### src/rtl/cpu_bus_ctrl.sv
// cpu_bus_ctrl: splits 8/16/32-bit core accesses into big-endian bus beats.
// Define CPU_BUS_CTRL_EXT_READY_EN to add bus_rdy for beat stretching.
module cpu_bus_ctrl #(
  parameter int ADDR_WIDTH  = 16,
  parameter int BUS_WIDTH   = 16,
  parameter int WAIT_STATES = 0
) (
  input  logic                  clk,
  input  logic                  reset,
  input  logic                  req_valid,
  output logic                  req_ready,
  input  logic [ADDR_WIDTH-1:0] req_addr,
  input  logic                  req_we,
  input  logic [1:0]            req_size,
  input  logic [31:0]           req_wdata,
  output logic                  rsp_valid,
  output logic                  rsp_err,
  output logic [31:0]           rsp_rdata,
  output logic                  bus_stb,
  output logic [ADDR_WIDTH-1:0] bus_addr,
  output logic                  bus_we,
  output logic                  bus_acc_sz,
  output logic [BUS_WIDTH-1:0]  bus_wdata,
`ifdef CPU_BUS_CTRL_EXT_READY_EN
  input  logic                  bus_rdy,
`endif
  input  logic [BUS_WIDTH-1:0]  bus_rdata
);

  localparam bit         WIDE = (BUS_WIDTH == 16);
  localparam logic [3:0] WS   = 4'(WAIT_STATES);

  typedef enum logic [1:0] {IDLE, BEAT, RESP} state_t;

  state_t                state;
  state_t                state_nxt;
  logic [ADDR_WIDTH-1:0] addr_q;
  logic                  we_q;
  logic                  wide_q;
  logic                  err_q;
  logic [2:0]            left_q;
  logic [3:0]            wcnt_q;
  logic [31:0]           wsh_q;
  logic [31:0]           rdata_q;

  logic        accept;
  logic        misal;
  logic        wide_req;
  logic        rdy;
  logic        beat_end;
  logic        last_beat;
  logic [2:0]  n_req;
  logic [31:0] wal;
  logic [15:0] rd_ext;
  logic [15:0] beat_wd;

`ifdef CPU_BUS_CTRL_EXT_READY_EN
  assign rdy = bus_rdy;
`else
  assign rdy = 1'b1;
`endif

  assign accept    = (state == IDLE) && req_valid;
  assign beat_end  = (state == BEAT) && (wcnt_q == WS) && rdy;
  assign last_beat = (left_q == 3'd1);
  assign wide_req  = WIDE && (req_size != 2'd0);
  assign rd_ext    = 16'(bus_rdata);
  assign beat_wd   = wide_q ? wsh_q[31:16] : {8'h00, wsh_q[31:24]};

  // Decode request: alignment check, beat count, MS-first write alignment
  always_comb begin
    misal = 1'b0;
    n_req = 3'd1;
    wal   = req_wdata;
    unique case (req_size)
      2'd0: wal = req_wdata << 24;
      2'd1: begin
        misal = req_addr[0];
        n_req = WIDE ? 3'd1 : 3'd2;
        wal   = req_wdata << 16;
      end
      2'd2: begin
        misal = |req_addr[1:0];
        n_req = WIDE ? 3'd2 : 3'd4;
      end
      default: misal = 1'b1;
    endcase
  end

  // State register
  always_ff @(posedge clk or negedge reset) begin
    if (!reset) state <= IDLE;
    else        state <= state_nxt;
  end

  // Next-state logic
  always_comb begin
    state_nxt = state;
    case (state)
      IDLE: if (req_valid) state_nxt = misal ? RESP : BEAT;
      BEAT: if (beat_end && last_beat) state_nxt = RESP;
      RESP: state_nxt = IDLE;
      default: state_nxt = IDLE;
    endcase
  end

  // Datapath: request latch, wait counting, beat shifting
  always_ff @(posedge clk or negedge reset) begin
    if (!reset) begin
      addr_q  <= '0;
      we_q    <= 1'b0;
      wide_q  <= 1'b0;
      err_q   <= 1'b0;
      left_q  <= 3'd0;
      wcnt_q  <= 4'd0;
      wsh_q   <= 32'd0;
      rdata_q <= 32'd0;
    end else if (accept) begin
      err_q   <= misal;
      wcnt_q  <= 4'd0;
      rdata_q <= 32'd0;
      if (!misal) begin
        addr_q <= req_addr;
        we_q   <= req_we;
        wide_q <= wide_req;
        left_q <= n_req;
        wsh_q  <= wal;
      end
    end else if (state == BEAT) begin
      if (beat_end) begin
        wcnt_q <= 4'd0;
        left_q <= left_q - 3'd1;
        wsh_q  <= wide_q ? (wsh_q << 16) : (wsh_q << 8);
        if (!we_q) begin
          rdata_q <= wide_q ? {rdata_q[15:0], rd_ext}
                            : {rdata_q[23:0], rd_ext[7:0]};
        end
        if (!last_beat) begin
          addr_q <= addr_q + ADDR_WIDTH'(wide_q ? 2 : 1);
        end
      end else if (wcnt_q != WS) begin
        wcnt_q <= wcnt_q + 4'd1;
      end
    end
  end

  // Output decode from state
  always_comb begin
    req_ready  = (state == IDLE);
    rsp_valid  = (state == RESP);
    rsp_err    = (state == RESP) && err_q;
    rsp_rdata  = 32'd0;
    bus_stb    = (state == BEAT);
    bus_addr   = addr_q;
    bus_we     = 1'b0;
    bus_acc_sz = 1'b0;
    bus_wdata  = '0;
    if (state == RESP && !err_q && !we_q) rsp_rdata = rdata_q;
    if (state == BEAT) begin
      bus_we     = we_q;
      bus_acc_sz = wide_q;
      bus_wdata  = we_q ? BUS_WIDTH'(beat_wd) : '0;
    end
  end

endmodule
### config.mk
export PLATFORM = ihp-sg13g2
export DESIGN_NAME = cpu_bus_ctrl
export DESIGN_NICKNAME = d
export VERILOG_FILES = /design/src/rtl/cpu_bus_ctrl.sv
export SDC_FILE = /design/constraint.sdc
export NUM_CORES = 1
export LEC_CHECK = 0
export ABC_AREA = 1
export BUFFER_PORTS_ARGS = -buffer_cell sg13g2_buf_2
export CAP_MARGIN = 10
export CORE_ASPECT_RATIO = 0.75
export CORE_MARGIN = 30
export CORE_UTILIZATION = 45
export CTS_CLUSTER_SIZE = 4
export DETAILED_ROUTE_END_ITERATION = 6
export PLACE_DENSITY_LB_ADDON = 0.05
export SYNTH_ARGS = -nofsm -noshare
export SYNTH_HDL_FRONTEND = slang
export SYNTH_SLANG_ARGS = --single-unit
### constraint.sdc
create_clock -name clk -period 1.45 [get_ports clk]
set_input_delay 0.29 -clock clk [delete_from_list [all_inputs] [get_ports clk]]
set_output_delay 0.29 -clock clk [all_outputs]
set_load 0.005 [all_outputs]
### ihp-sg13g2_excerpts/config.mk
# Some lines of ihp-sg13g2/config.mk
# A value set with ?= is a default, which the design's own settings replace.
export DONT_USE_CELLS += \
sg13g2_lgcp_1 \
sg13g2_sighold \
sg13g2_slgcp_1 \
sg13g2_dfrbp_2
export IO_PLACER_V ?= Metal2
export IO_PLACER_H ?= Metal3
export CORE_MARGIN ?= 17.5
export PLACE_DENSITY ?= 0.65
export MIN_ROUTING_LAYER    ?= Metal2
export MAX_ROUTING_LAYER    ?= Metal5
### ihp-sg13g2_excerpts/tech.lef
# Some lines of ihp-sg13g2/lef/sg13g2_tech.lef
LAYER Metal1
  TYPE ROUTING ;
  DIRECTION HORIZONTAL ;
  PITCH 0.42 ;
  WIDTH 0.16 ;
END Metal1
LAYER Metal2
  TYPE ROUTING ;
  DIRECTION VERTICAL ;
  PITCH 0.48 ;
  WIDTH 0.20 ;
END Metal2
LAYER Metal3
  TYPE ROUTING ;
  DIRECTION HORIZONTAL ;
  PITCH 0.42 ;
  WIDTH 0.20 ;
END Metal3
LAYER Metal4
  TYPE ROUTING ;
  DIRECTION VERTICAL ;
  PITCH 0.48 ;
  WIDTH 0.20 ;
END Metal4
LAYER Metal5
  TYPE ROUTING ;
  DIRECTION HORIZONTAL ;
  PITCH 0.42 ;
  WIDTH 0.20 ;
END Metal5
# Some lines of ihp-sg13g2/lef/sg13g2_stdcell.lef
SITE CoreSite
  CLASS CORE ;
  SIZE 0.48 BY 3.78 ;
END CoreSite
### ihp-sg13g2_excerpts/setRC.tcl
# Some lines of ihp-sg13g2/setRC.tcl
# Resistance in kohm and capacitance in pF, per um of wire. Final timing uses extracted values instead.
set_layer_rc -layer Metal2 -resistance 2.53519E-03 -capacitance 1.69121E-04
set_layer_rc -layer Metal3 -resistance 1.54329E-03 -capacitance 1.82832E-04
set_layer_rc -layer Metal4 -resistance 6.31424E-04 -capacitance 1.66454E-04
set_layer_rc -layer Metal5 -resistance 6.84051E-04 -capacitance 8.57431E-05
set_wire_rc -signal -resistance 2.07259E-03 -capacitance 1.73072E-04
set_wire_rc -clock -resistance 2.48603E-03 -capacitance 1.44812E-04
### ihp-sg13g2_excerpts/cells.lib
/* Excerpt of the cell library that the flow read, with its values unchanged. Cells: for some kinds
   of gate, the type with the most instances after synthesis (run 1). It also covers part of the
   worst setup path after layout (run 1). Some of that path's arcs have their delay table, with only
   the index points near the path's slews and loads. Everything else is left out. */
/* ihp-sg13g2/lib/sg13g2_stdcell_typ_1p20V_25C.lib */
library (sg13g2_stdcell_typ_1p20V_25C) {
  delay_model : table_lookup;
  capacitive_load_unit (1,pf);
  leakage_power_unit : "1pW";
  time_unit : "1ns";
  voltage_unit : "1V";
  input_threshold_pct_fall : 50;
  input_threshold_pct_rise : 50;
  nom_temperature : 25;
  nom_voltage : 1.2;
  output_threshold_pct_fall : 50;
  output_threshold_pct_rise : 50;
  slew_lower_threshold_pct_fall : 20;
  slew_lower_threshold_pct_rise : 20;
  slew_upper_threshold_pct_fall : 80;
  slew_upper_threshold_pct_rise : 80;
  operating_conditions (sg13g2_stdcell_typ_1p20V_25C) {
    process : 1;
    temperature : 25;
    voltage : 1.2;
  }
  lu_table_template (TIMING_DELAY_7x7ds1) {
    variable_1 : input_net_transition;
    variable_2 : total_output_net_capacitance;
  }
  cell (sg13g2_buf_1) {
    area : 7.2576;
    pin (X) {
      direction : "output";
      function : "A";
      timing () {
        related_pin : "A";
        timing_sense : positive_unate;
        timing_type : combinational;
        cell_rise (TIMING_DELAY_7x7ds1) {
          index_1 ("0.0966, 0.174");
          index_2 ("0.001, 0.0234, 0.039");
          values ( \
            "0.0829743, 0.149228, 0.192875", \
            "0.103788, 0.170779, 0.214343" \
          );
        }
      }
    }
    pin (A) {
      direction : "input";
      capacitance : 0.00226339;
    }
  }
  cell (sg13g2_dfrbpq_1) {
    area : 48.9888;
    cell_leakage_power : 510.516;
    pin (Q) {
      direction : "output";
      function : "IQ";
    }
    pin (CLK) {
      direction : "input";
      capacitance : 0.00276968;
    }
    pin (D) {
      direction : "input";
      capacitance : 0.00141962;
    }
    pin (RESET_B) {
      direction : "input";
      capacitance : 0.00508666;
    }
    ff (IQ,IQN) {
      clear : "RESET_B'";
      clocked_on : "CLK";
      next_state : "D";
    }
  }
  cell (sg13g2_dfrbpq_2) {
    area : 50.8032;
    pin (Q) {
      direction : "output";
      function : "IQ";
      timing () {
        related_pin : "CLK";
        timing_sense : non_unate;
        timing_type : rising_edge;
        cell_rise (TIMING_DELAY_7x7ds1) {
          index_1 ("0.0186, 0.0966");
          index_2 ("0.001, 0.0468");
          values ( \
            "0.167479, 0.239245", \
            "0.205028, 0.276785" \
          );
        }
      }
    }
    pin (CLK) {
      direction : "input";
      capacitance : 0.00277906;
    }
    pin (D) {
      direction : "input";
      capacitance : 0.00142328;
    }
    pin (RESET_B) {
      direction : "input";
      capacitance : 0.00513072;
    }
    ff (IQ,IQN) {
      clear : "RESET_B'";
      clocked_on : "CLK";
      next_state : "D";
    }
  }
  cell (sg13g2_inv_1) {
    area : 5.4432;
    cell_leakage_power : 63.0032;
    pin (Y) {
      direction : "output";
      function : "!(A)";
    }
    pin (A) {
      direction : "input";
      capacitance : 0.00286745;
    }
  }
  cell (sg13g2_inv_4) {
    area : 10.8864;
    pin (Y) {
      direction : "output";
      function : "!(A)";
      timing () {
        related_pin : "A";
        timing_sense : negative_unate;
        timing_type : combinational;
        cell_fall (TIMING_DELAY_7x7ds1) {
          index_1 ("0.0186, 0.0966");
          index_2 ("0.001, 0.0936, 0.156");
          values ( \
            "0.0162646, 0.0721143, 0.106943", \
            "0.0319803, 0.117677, 0.155566" \
          );
        }
      }
    }
    pin (A) {
      direction : "input";
      capacitance : 0.0112211;
    }
  }
  cell (sg13g2_nand2_1) {
    area : 7.2576;
    cell_leakage_power : 81.2456;
    pin (Y) {
      direction : "output";
      function : "!(A*B)";
    }
    pin (A) {
      direction : "input";
      capacitance : 0.00288593;
    }
    pin (B) {
      direction : "input";
      capacitance : 0.00297812;
    }
  }
  cell (sg13g2_nand2_2) {
    area : 10.8864;
    pin (Y) {
      direction : "output";
      function : "!(A*B)";
      timing () {
        related_pin : "A";
        timing_sense : negative_unate;
        timing_type : combinational;
        cell_rise (TIMING_DELAY_7x7ds1) {
          index_1 ("0.0186, 0.0966");
          index_2 ("0.001, 0.0468, 0.078");
          values ( \
            "0.0204448, 0.0866931, 0.130066", \
            "0.0389719, 0.129352, 0.17423" \
          );
        }
      }
    }
    pin (A) {
      direction : "input";
      capacitance : 0.00559162;
    }
    pin (B) {
      direction : "input";
      capacitance : 0.00571313;
    }
  }
  cell (sg13g2_nor3_2) {
    area : 16.3296;
    pin (Y) {
      direction : "output";
      function : "!(A+B+C)";
      timing () {
        related_pin : "A";
        timing_sense : negative_unate;
        timing_type : combinational;
        cell_rise (TIMING_DELAY_7x7ds1) {
          index_1 ("0.0186, 0.0966");
          index_2 ("0.001, 0.0468");
          values ( \
            "0.0698204, 0.274513", \
            "0.0948904, 0.301871" \
          );
        }
      }
    }
    pin (A) {
      direction : "input";
      capacitance : 0.00575969;
    }
    pin (B) {
      direction : "input";
      capacitance : 0.0057518;
    }
    pin (C) {
      direction : "input";
      capacitance : 0.00557185;
    }
  }
  cell (sg13g2_o21ai_1) {
    area : 9.072;
    cell_leakage_power : 126.64;
    pin (Y) {
      direction : "output";
      function : "!((A1+A2)*B1)";
    }
    pin (A1) {
      direction : "input";
      capacitance : 0.00337155;
    }
    pin (A2) {
      direction : "input";
      capacitance : 0.0033406;
    }
    pin (B1) {
      direction : "input";
      capacitance : 0.00320963;
    }
  }
}
## Cells and area after synthesis (run 1), for the excerpt's cell types

Instances and area:

| cell type | number | area of all instances (sq um) |
|---|---|---|
| nand2_1 | 128 | 929.0 |
| o21ai_1 | 115 | 1043.3 |
| inv_1 | 98 | 533.4 |
| dfrbpq_1 | 92 | 4507.0 |
| buf_1 | 31 | 225.0 |
| nor3_2 | 3 | 49.0 |
| nand2_2 | 1 | 10.9 |
| other types (18) | 214 | 1958.3 |
| all cells | 682 | 9255.9 |

## Slew, load and delay along the final worst setup path (run 1)

With extracted wires. A load is pins plus wire; the timer also models wire resistance, so a delay can differ from the table's value at that load.

- Path type: register to register
- Launch clock arrival: 0.2930 ns

Arcs:

| cell type | timing arc | transitions | wire delay to the input (ns) | slew at the input (ns) | output load (pF) | arc delay (ns) |
|---|---|---|---|---|---|---|
| dfrbpq_2 | CLK to Q | rise to rise | 0.0000 | 0.0288 | 0.0175 | 0.1982 |
| inv_4 | A to Y | rise to fall | 0.0002 | 0.0482 | 0.0150 | 0.0323 |
| nor3_2 | A to Y | fall to rise | 0.0001 | 0.0218 | 0.0076 | 0.1003 |
| nand4_1 | A to Y | rise to fall | 0.0001 | 0.0824 | 0.0122 | 0.1705 |
| nor3_2 | C to Y | fall to rise | 0.0002 | 0.1669 | 0.0097 | 0.1259 |
| nand4_1 | B to Y | rise to fall | 0.0001 | 0.1137 | 0.0089 | 0.1667 |
| nor3_2 | C to Y | fall to rise | 0.0000 | 0.1402 | 0.0157 | 0.1487 |
| buf_1 | A to X | rise to rise | 0.0001 | 0.1420 | 0.0095 | 0.1203 |
| nand4_1 | A to Y | rise to fall | 0.0001 | 0.0503 | 0.0046 | 0.0972 |
| nand3_1 | B to Y | fall to rise | 0.0000 | 0.0942 | 0.0053 | 0.0714 |
| nand2_1 | A to Y | rise to fall | 0.0000 | 0.0526 | 0.0062 | 0.0637 |
| nand2_2 | A to Y | fall to rise | 0.0000 | 0.0510 | 0.0038 | 0.0328 |

- Data arrival time: 1.6222 ns
- Data required time: 1.6282 ns
- Slack: 0.0060 ns

==> results of run 1 <==
## worst max-delay path: cells and delay by family (launching register included)
| family | cells | cell delay [ns] |
|---|---|---|
| and+or+nand+nor | 9 | 0.98 |
| buffers and inverters | 2 | 0.15 |
| DFF | 1 | 0.20 |
## metal layers
layer	track usage [%]	part of all wire, %	vias to the layer above
Metal1	-	-	2773
Metal5	0	0.18	-
Metal4	0.1166	3.3	4
Metal3	13.35	47	137
Metal2	18.20	50	2359
## cell usage after synthesis (all sizes together)
cell | n | area, um^2
nand2 | 129 | 939.9
nand4 | 3 | 32.66
and3 | 1 | 12.70
a21oi | 37 | 335.7
nor2b | 4 | 36.29
inv | 99 | 540.7
a21o | 4 | 50.80
o21ai | 115 | 1043
nor2 | 79 | 580.6
xnor2 | 2 | 29.03
nor3 | 16 | 166.9
a221oi | 8 | 116.1
nand3 | 14 | 127.0
nand3b | 1 | 12.70
buf | 39 | 312.1
nand2b | 6 | 54.43
nor4 | 1 | 10.89
dfrbpq | 92 | 4507
a22oi | 32 | 347.2
## logic make-up after synthesis
logic type      after synthesis  synth area share [%]
buf+inv                     138                 9.213
compound gates              196                 20.45
simple gates                254                 21.33
flops                        92                 48.69
xor+xnor                      2                0.3136
## per-stage QoR
stage	worst slack [ns]	setup TNS, ns
3_5_place_dp	-0.01894	-0.01894
6_report	0.006032	0
3_3_place_gp	0.06492	0
5_1_grt	-0.1276	-0.4160
4_1_cts	-0.006109	-0.006109
2_1_floorplan	-0.007704	-0.007704
## state kept, by name (all words and copies together) (netlist names), 2 cells and up
name / flops
rdata_q: 32
wsh_q: 32
bus_addr: 16
wcnt_q: 4
left_q: 3
state: 2
## final timing paths
kind                               from      endpoint  slack [ns]  cells past startpoint
min                        bus_rdata[3]    rdata_q[3]        0.16                      3
min in group asynchronous         reset     wsh_q[27]        0.36                      2
max reg2reg                 bus_addr[2]  bus_addr[15]       0.006                     11
max                         bus_addr[2]  bus_addr[15]       0.006                     11
min reg2reg                   wcnt_q[3]     wcnt_q[3]        0.29                      1
max in group asynchronous         reset   rdata_q[20]        0.76                      3
## cell type report
type                            instances  area, um^2
Multi-Input combinational cell        452        3966
Sequential cell                        92        4518
Timing Repair Buffer                  253        2295
Clock inverter                          4       21.77
Fill cell                            1112        7867
Inverter                               99       555.2
Clock buffer                           17       749.3
## report_power, final
part	switching, mW	total (mW)	internal [mW]
Sequential	0.366	5.16	4.80
Combinational	2.17	3.57	1.40
Clock	0.788	2.45	1.66
## what timing repair did
item,in CTS,in global routing
pin swaps,6,12
endpoints found under the setup margin,30,85
setup buffers,12,5
gates resized for setup,15,42
==> results by group, run 1 <==
Critical path
  • CP Class: register to register
  • Critical path data required time: approximately 1.6 ns
  • CP max stage delay: 0.20 ns
  • Worst Setup End Kind: register
  • Max stage delay cell, worst path: dfrbpq_2
  • Critical path, cell by cell: inv_4 > nor3_2 > nand4_1 > nor3_2 > nand4_1 > nor3_2 > buf_1 > nand4_1 > nand3_1 > nand2_1 > nand2_2
  • CP Launch Type: register
  • Crit-path max FO: 4
  • Critical Path AT: approximately 1.6 ns

Die
  • I/O Pins: 140
  • Die Width: between 200 and 250 um
  • Rows: 32
  • Well Taps: 0
  • Die Span Y: between 150 and 200 um
  • Initial Util: between 40 and 50%
  • Die Area: a little over 0.04 mm^2
  • Core Region: roughly 0.020 mm^2

Placed design
  • Port bufs: 139
  • Placed Area: ~0.011 mm^2
  • DP Cell Count: 880
  • HPWL after DPL: ~20 mm
  • GP Congestion: around 0.56

Global route
  • Initial antenna violation count: 0
  • GRT Util Overall: between 7 and 8%
  • Vias in the first global route: 5481
  • Total grt overflow: 0
  • First-pass GRT wire length: 36.94 mm
  • Largest net degree at the start of global routing: 17

Cells and area
  • Nets@finish: between 900 and 1k
  • N_diodes: 0
  • Non-Filler Instances: 917
  • Layout cell share with drive strength beyond 1: between 20% and 30%
  • Core Util, Final: ~61%
  • Synthesis-to-finish area growth: 30.77%
  • Most frequent cells in the layout: buf_2 (161), nand2_1 (125), o21ai_1 (115), inv_1 (96), dfrbpq_1 (86)
  • Leading cell type in the layout, fill and taps excluded: buf_2
  • Final instance area: roughly 0.012 mm^2

STA
  • Count of pins over their slew limit: 0
  • Slew @ Worst Pin: 0.3133 ns
  • Final setup viols: 0
  • Max-fanout violation count: 1
  • RSZ-0062 raised after global routing: true
  • Clock Skew: slightly below 0.009 ns
  • Final Hold Fails: 0
  • Crit path time final: 1.444 ns
  • FMAX: 692.5 MHz
  • Final Cycle Share: about 100%
  • Fin Hold WS: around 0.16 ns
  • Max_slew headroom: approximately 90%

Synthesis
  • Synth Area per Inst: roughly 14 um^2
  • Sequential area share after synthesis: ~49%
  • Net Count, Synth: approximately 750
  • Area of the mapped netlist: slightly above 0.009 mm^2
  • Yosys warning count: 1
  • Syn Inst Count: about 680
  • #FFs+latches synth: 92
  • Cell variety after synth: 25

Run
  • Max-Cap Viols: 0

Detailed routing
  • Wire length on Metal3: between 10 and 15 mm
  • Iteration-0 DRC Markers: 403
  • Wire length on Metal2: between 10 and 15 mm
  • Wire length on Metal4: a little over 800 um
  • WL final: ~24 mm
  • 1st-pass router iterations: 5
  • Number of nets with antenna violations after routing: 0
  • Residual DRC count: 0
  • Vias: approximately 5.3k
  • Wire per inst: around 27 um
  • Routed vias/inst: 5.750

Power
  • Tot Pwr: about 11 mW
  • PwrDens: roughly 920 mW/mm^2
  • Max VDD drop: 13.18 mV
  • Pleak: 563.1 nW

CTS
  • Clock root cell: buf_8
  • Hold buffers post-CTS: 0
  • CTS tree: done
  • Reg clk slew, reported paths: 0.03 ns
  • CTS H-tree lvls: 4
  • Clk buf depth: 2
  • Inserted Clock Buffers: 17
  • Clock tree sinks: 92
  • Clock Latency Late Sink: roughly 0.3 ns

Hold path
  • Hold WC Path Type: input pin to register

Run status
  • Failing checks: fanout limit
  • Run status: finished, violations left
No activity file was read; power rests on OpenSTA's default activity.
==> inputs of run 2 (changes only) <==
Settings changed: REMOVE_ABC_BUFFERS from default to 1.
==> run 2 against run 1 <==
- the flow finishes with violations (fanout limit, setup timing)
- die area unchanged
- largest cell class unchanged
- fmax fell by 2.4%
- final cell count up 0.33%
- core utilization rose by 1.6 points
- final area rose by 2.6%
- critical path type unchanged
- combinational power up 5%
- sequential share of layout area is 0.95 points lower
- setup slack lost 0.036 ns
- routed wire length increased by 2.3%
- non-clock buffer count is 3 higher
- critical path depth did not move
==> results by group, run 2 (synthesis results as in run 1) <==
Global route
  • Total grt overflow: 0
  • Largest net degree at the start of global routing: 17
  • GRT Util Overall: ~8%
  • Initial antenna violation count: 0
  • First-pass GRT wire length: about 37 mm
  • Vias in the first global route: 5546

Critical path
  • CP max stage delay: ~0.20 ns
  • Critical Path AT: ~1.7 ns
  • CP Buf/Inv Count: 2
  • Crit-path max FO: 4
  • CP Launch Type: register
  • Critical path data required time: around 1.6 ns
  • Worst Setup End Kind: register
  • Critical path, cell by cell: inv_4 > nor3_2 > nand4_1 > nor3_2 > nand4_1 > nor3_2 > buf_1 > nand4_1 > nand3_1 > nand2_1 > nand2_2
  • CP delay by family, top: simple AND/OR/NAND/NOR gates
  • Reg2reg setup slack: -0.03 ns
  • Max stage delay cell, worst path: dfrbpq_2
  • CP Class: register to register

CTS
  • Clk buf depth: 2
  • CTS tree: done
  • CTS H-tree lvls: 4
  • Reg clk slew, reported paths: approximately 0.030 ns
  • Inserted Clock Buffers: 17
  • Clock root cell: buf_8
  • Clock Latency Late Sink: about 0.30 ns
  • Clock tree sinks: 92

STA
  • Crit path time final: 1.479 ns
  • Slew @ Worst Pin: between 0.2 and 0.3 ns
  • FMAX: about 680 MHz
  • Max-fanout violation count: 1
  • Max_slew headroom: about 89%
  • Final Cycle Share: 102.0%
  • Final setup viols: 3
  • RSZ-0062 raised after global routing: true
  • Setup ws final: -0.02950 ns
  • Clock Skew: 0.004016 ns
  • Count of pins over their slew limit: 0
  • Final Hold Fails: 0

Detailed routing
  • Number of nets with antenna violations after routing: 0
  • Iteration-0 DRC Markers: 223
  • 1st-pass router iterations: 4
  • Vias: roughly 5.3k
  • Wire length on Metal2: about 13 mm
  • Routed vias/inst: around 5.8
  • Residual DRC count: 0
  • Wire per inst: between 20 and 30 um
  • Wire length on Metal3: approximately 12 mm
  • WL final: ~25 mm
  • Wire length on Metal4: 441 um

Placed design
  • Pre-CTS setup slack: between 0.008 and 0.009 ns
  • HPWL after DPL: just over 20 mm
  • Placed Area: about 0.011 mm^2
  • GP Congestion: 0.5421
  • Port bufs: about 140

Run
  • Max-Cap Viols: 0

Power
  • PwrDens: 915.3 mW/mm^2
  • Pleak: between 500 and 600 nW
  • Max VDD drop: ~42 mV

Die
  • Core Region: between 0.015 and 0.02 mm^2
  • I/O Pins: 140
  • Well Taps: 0
  • Initial Util: 46.35%
  • Die Width: 225.6 um
  • Die Span Y: between 150 and 200 um
  • Die Area: between 0.04 and 0.05 mm^2
  • Rows: 32

Cells and area
  • Multi-input logic area: between 0.004 and 0.005 mm^2
  • Leading cell type in the layout, fill and taps excluded: buf_2
  • Synthesis-to-finish area growth: 34.12%
  • Nets@finish: slightly below 1k
  • Layout cell share with drive strength beyond 1: 27.83%
  • Register Area: 0.004516 mm^2
  • Final-layout fill cell count: around 1.1k
  • N_diodes: 0
  • Final instance area: around 0.012 mm^2
  • Most frequent cells in the layout: buf_2 (158), nand2_1 (126), o21ai_1 (115), inv_1 (97), dfrbpq_1 (87)

Run status
  • Run status: finished, violations left
  • Failing checks: fanout limit, setup timing

Hold path
  • Hold WC Path Type: input pin to register
==> run 2: what timing repair did <==
item | CTS | global route
pin swaps | 2 | 10
endpoints found under the setup margin | 34 | 83
setup buffers | 3 | 9
hold buffers | 0 | 0
resized for setup | 20 | 71
cloned | 0 | 0
==> run 2: per-layer routing <==
layer / vias to the layer above / part of all wire (%) / GRT usage [%]
Metal5: - / 0 / 0
Metal4: 0 / 1.8 / 0
Metal3: 90 / 47 / 13.23
Metal2: 2444 / 52 / 18.57
Metal1: 2776 / - / -
==> run 2: area by class of cell <==
| class | count | share of cell area [%] |
|---|---|---|
| sequential | 92 | 36.37 |
| clock inverter | 4 | 0.1754 |
| inverter | 99 | 4.457 |
| clock buffer | 17 | 6.035 |
| timing repair buffer | 256 | 20.46 |
| multi-input combinational | 452 | 32.50 |
==> run 2: final timing paths <==
check | startpoint | to | cells past startpoint
max in group asynchronous | reset | wsh_q[19] | 3
hold reg to reg | left_q[2] | left_q[2] | 2
hold / removal | bus_rdata[7] | rdata_q[7] | 3
setup / recovery | bus_addr[2] | bus_addr[15] | 11
setup reg to reg | bus_addr[2] | bus_addr[15] | 11
min in group asynchronous | reset | rdata_q[29] | 1
==> run 2: metrics by stage <==
stage	setup TNS [ns]	hold WS (ns)	util, %	cells	total power, mW
5_1_grt	-1.787	0.1236	62.16	920	11.99
3_5_place_dp	0	0.2879	55.77	887	8.589
3_3_place_gp	0	0.2854	55.77	887	8.486
6_report	-0.06108	0.1597	62.16	920	11.36
4_1_cts	0	0.1351	60.08	911	11.14
2_1_floorplan	-67.03	0.2602	-	643	6.940
==> run 2: worst register-to-register path: stages (launching register included) <==
cell and delay (ns):
dfrbpq_2 0.20, inv_4 0.03, nor3_2 0.11, nand4_1 0.16, nor3_2 0.14, nand4_1 0.18
nor3_2 0.17, buf_1 0.10, nand4_1 0.10, nand3_1 0.07, nand2_1 0.07, nand2_2 0.03
==> run 2: power by group <==
group	switching, mW	internal, mW
clock network	0.788	1.66
registers	0.372	4.79
logic	2.20	1.55
total	3.36	8.00
==> inputs of run 3 (changes only) <==
Settings changed: CORE_UTILIZATION 45 to 49.
==> run 3 against run 2 <==
- the run ends with fanout limit unresolved
- critical path depth down 3
- final cell count increased by 0.76%
- via count is 0.23% higher
- worst hold slack worse by 0.0048 ns
- flip-flop and latch count stayed put
- routed wire length is 3.0% lower
- fmax rose by 2.4%
- core utilization rose by 3.7 points
- clock skew grew 0.0025 ns
- combinational power shrank 3%
- critical path type is now register to primary output
- critical endpoint is now bus_wdata[8]
- largest cell class unchanged
==> results by group, run 3 (synthesis results as in run 1) <==
STA
  • Count of pins over their slew limit: 0
  • Final setup viols: 0
  • Clock Skew: between 0.006 and 0.007 ns
  • Max-fanout violation count: 1
  • Crit path time final: 1.445 ns
  • Setup ws final: roughly 0.0052 ns
  • Setup_tns: 0 ns
  • Slew @ Worst Pin: roughly 0.37 ns
  • FMAX: 692.2 MHz
  • RSZ-0062 raised after global routing: true
  • Fin Hold WS: 0.1550 ns
  • Final Cycle Share: roughly 100%
  • Final Hold Fails: 0
  • Max_slew headroom: 85.15%

Detailed routing
  • Wire per inst: ~26 um
  • Vias: 5322
  • Wire length on Metal3: approximately 11 mm
  • Wire length on Metal4: between 700 and 800 um
  • Iteration-0 DRC Markers: 240
  • Wire length on Metal2: ~13 mm
  • Residual DRC count: 0
  • WL final: 24.30 mm
  • 1st-pass router iterations: 5
  • Routed vias/inst: 5.741
  • Number of nets with antenna violations after routing: 0

CTS
  • Clock Latency Late Sink: about 0.3 ns
  • CTS H-tree lvls: 4
  • Hold buffers post-CTS: 0
  • Inserted Clock Buffers: 17
  • Reg clk slew, reported paths: approximately 0.030 ns
  • CTS tree: done
  • Clock root cell: buf_8
  • Clk buf depth: 2
  • Clock tree sinks: between 90 and 100

Placed design
  • DP Cell Count: between 800 and 900
  • Placed Area: around 0.011 mm^2
  • Port bufs: between 100 and 150
  • HPWL after DPL: roughly 20 mm
  • Pre-CTS setup slack: approximately 0.015 ns
  • GP Congestion: approximately 0.56

Cells and area
  • Nets@finish: ~1000
  • Final instance area: ~0.012 mm^2
  • Non-Filler Instances: ~930
  • Synthesis-to-finish area growth: 31.97%
  • Core Util, Final: between 60% and 70%
  • N_diodes: 0
  • Most frequent cells in the layout: buf_2 (157), nand2_1 (127), o21ai_1 (115), inv_1 (97), dfrbpq_1 (89)
  • Layout cell share with drive strength beyond 1: between 20% and 30%
  • Leading cell type in the layout, fill and taps excluded: buf_2

Critical path
  • Worst Setup End Kind: primary output
  • CP Class: register to primary output
  • Critical path data required time: around 1.2 ns
  • Crit-path max FO: 5
  • Critical Path AT: between 1 and 1.5 ns
  • CP Launch Type: register

Die
  • Rows: 31
  • Initial Util: 49.87%
  • Die Span Y: 179.0 um
  • Die Area: 0.03916 mm^2
  • Die Width: 218.7 um
  • I/O Pins: 140
  • Well Taps: 0
  • Core Region: ~0.019 mm^2

Run status
  • Run status: finished, violations left
  • Failing checks: fanout limit

Global route
  • GRT Util Overall: under 10%
  • Initial antenna violation count: 0
  • First-pass GRT wire length: about 37 mm
  • Total grt overflow: 0
  • Vias in the first global route: 5614
  • Largest net degree at the start of global routing: 17

Power
  • Max VDD drop: 14.83 mV
  • Tot Pwr: between 10 and 15 mW
  • PwrDens: around 920 mW/mm^2
  • Pleak: about 470 nW

Run
  • Max-Cap Viols: 0

Hold path
  • Hold WC Path Type: input pin to register
==> run 3: power breakdown <==
part / internal [mW] / switching, mW
Clock: 1.66 / 0.769
Combinational: 1.47 / 2.17
Sequential: 4.79 / 0.358
==> run 3: layout make-up <==
type	instances	area, um^2
fillers	1005	6345
multi-input cells	452	3970
inverters	99	557.0
clock buffers	17	749.3
clock inverters	4	21.77
flip-flops and latches	92	4512
repair buffers	263	2406
==> run 3: layer usage <==
| layer | vias to the layer above | GRT usage, % | part of all wire, % |
|---|---|---|---|
| Metal1 | 2786 | - | - |
| Metal4 | 0 | 0.1139 | 2.9 |
| Metal5 | - | 0 | 0 |
| Metal3 | 126 | 13.44 | 45 |
| Metal2 | 2410 | 20.43 | 52 |
==> run 3: path summary, 6_finish.rpt <==
kind,slack [ns],start,cells past startpoint,endpoint
max,0.005,state[0],8,bus_wdata[8]
min,0.15,bus_rdata[2],3,rdata_q[2]
max reg2reg,0.07,bus_addr[0],11,bus_addr[15]
min reg2reg,0.28,wcnt_q[3],1,wcnt_q[3]
max in group asynchronous,0.75,reset,3,wcnt_q[2]
min in group asynchronous,0.33,reset,2,rdata_q[14]
==> run 3: what timing repair did <==
action | in CTS | in global routing
pin swaps | 7 | 8
gates resized for setup | 25 | 29
endpoints found under the setup margin | 49 | 90
setup buffers | 3 | 8
endpoints found under the hold margin | 0 | 0
==> run 3: worst max-delay path, cell delays in order, from the launching register on <==
cell and delay, ns:
dfrbpq_2 0.21, inv_2 0.03, nor2_2 0.07, inv_2 0.06, nor2_2 0.10, nand2_2 0.10
buf_8 0.10, nor2_2 0.09, buf_2 0.10
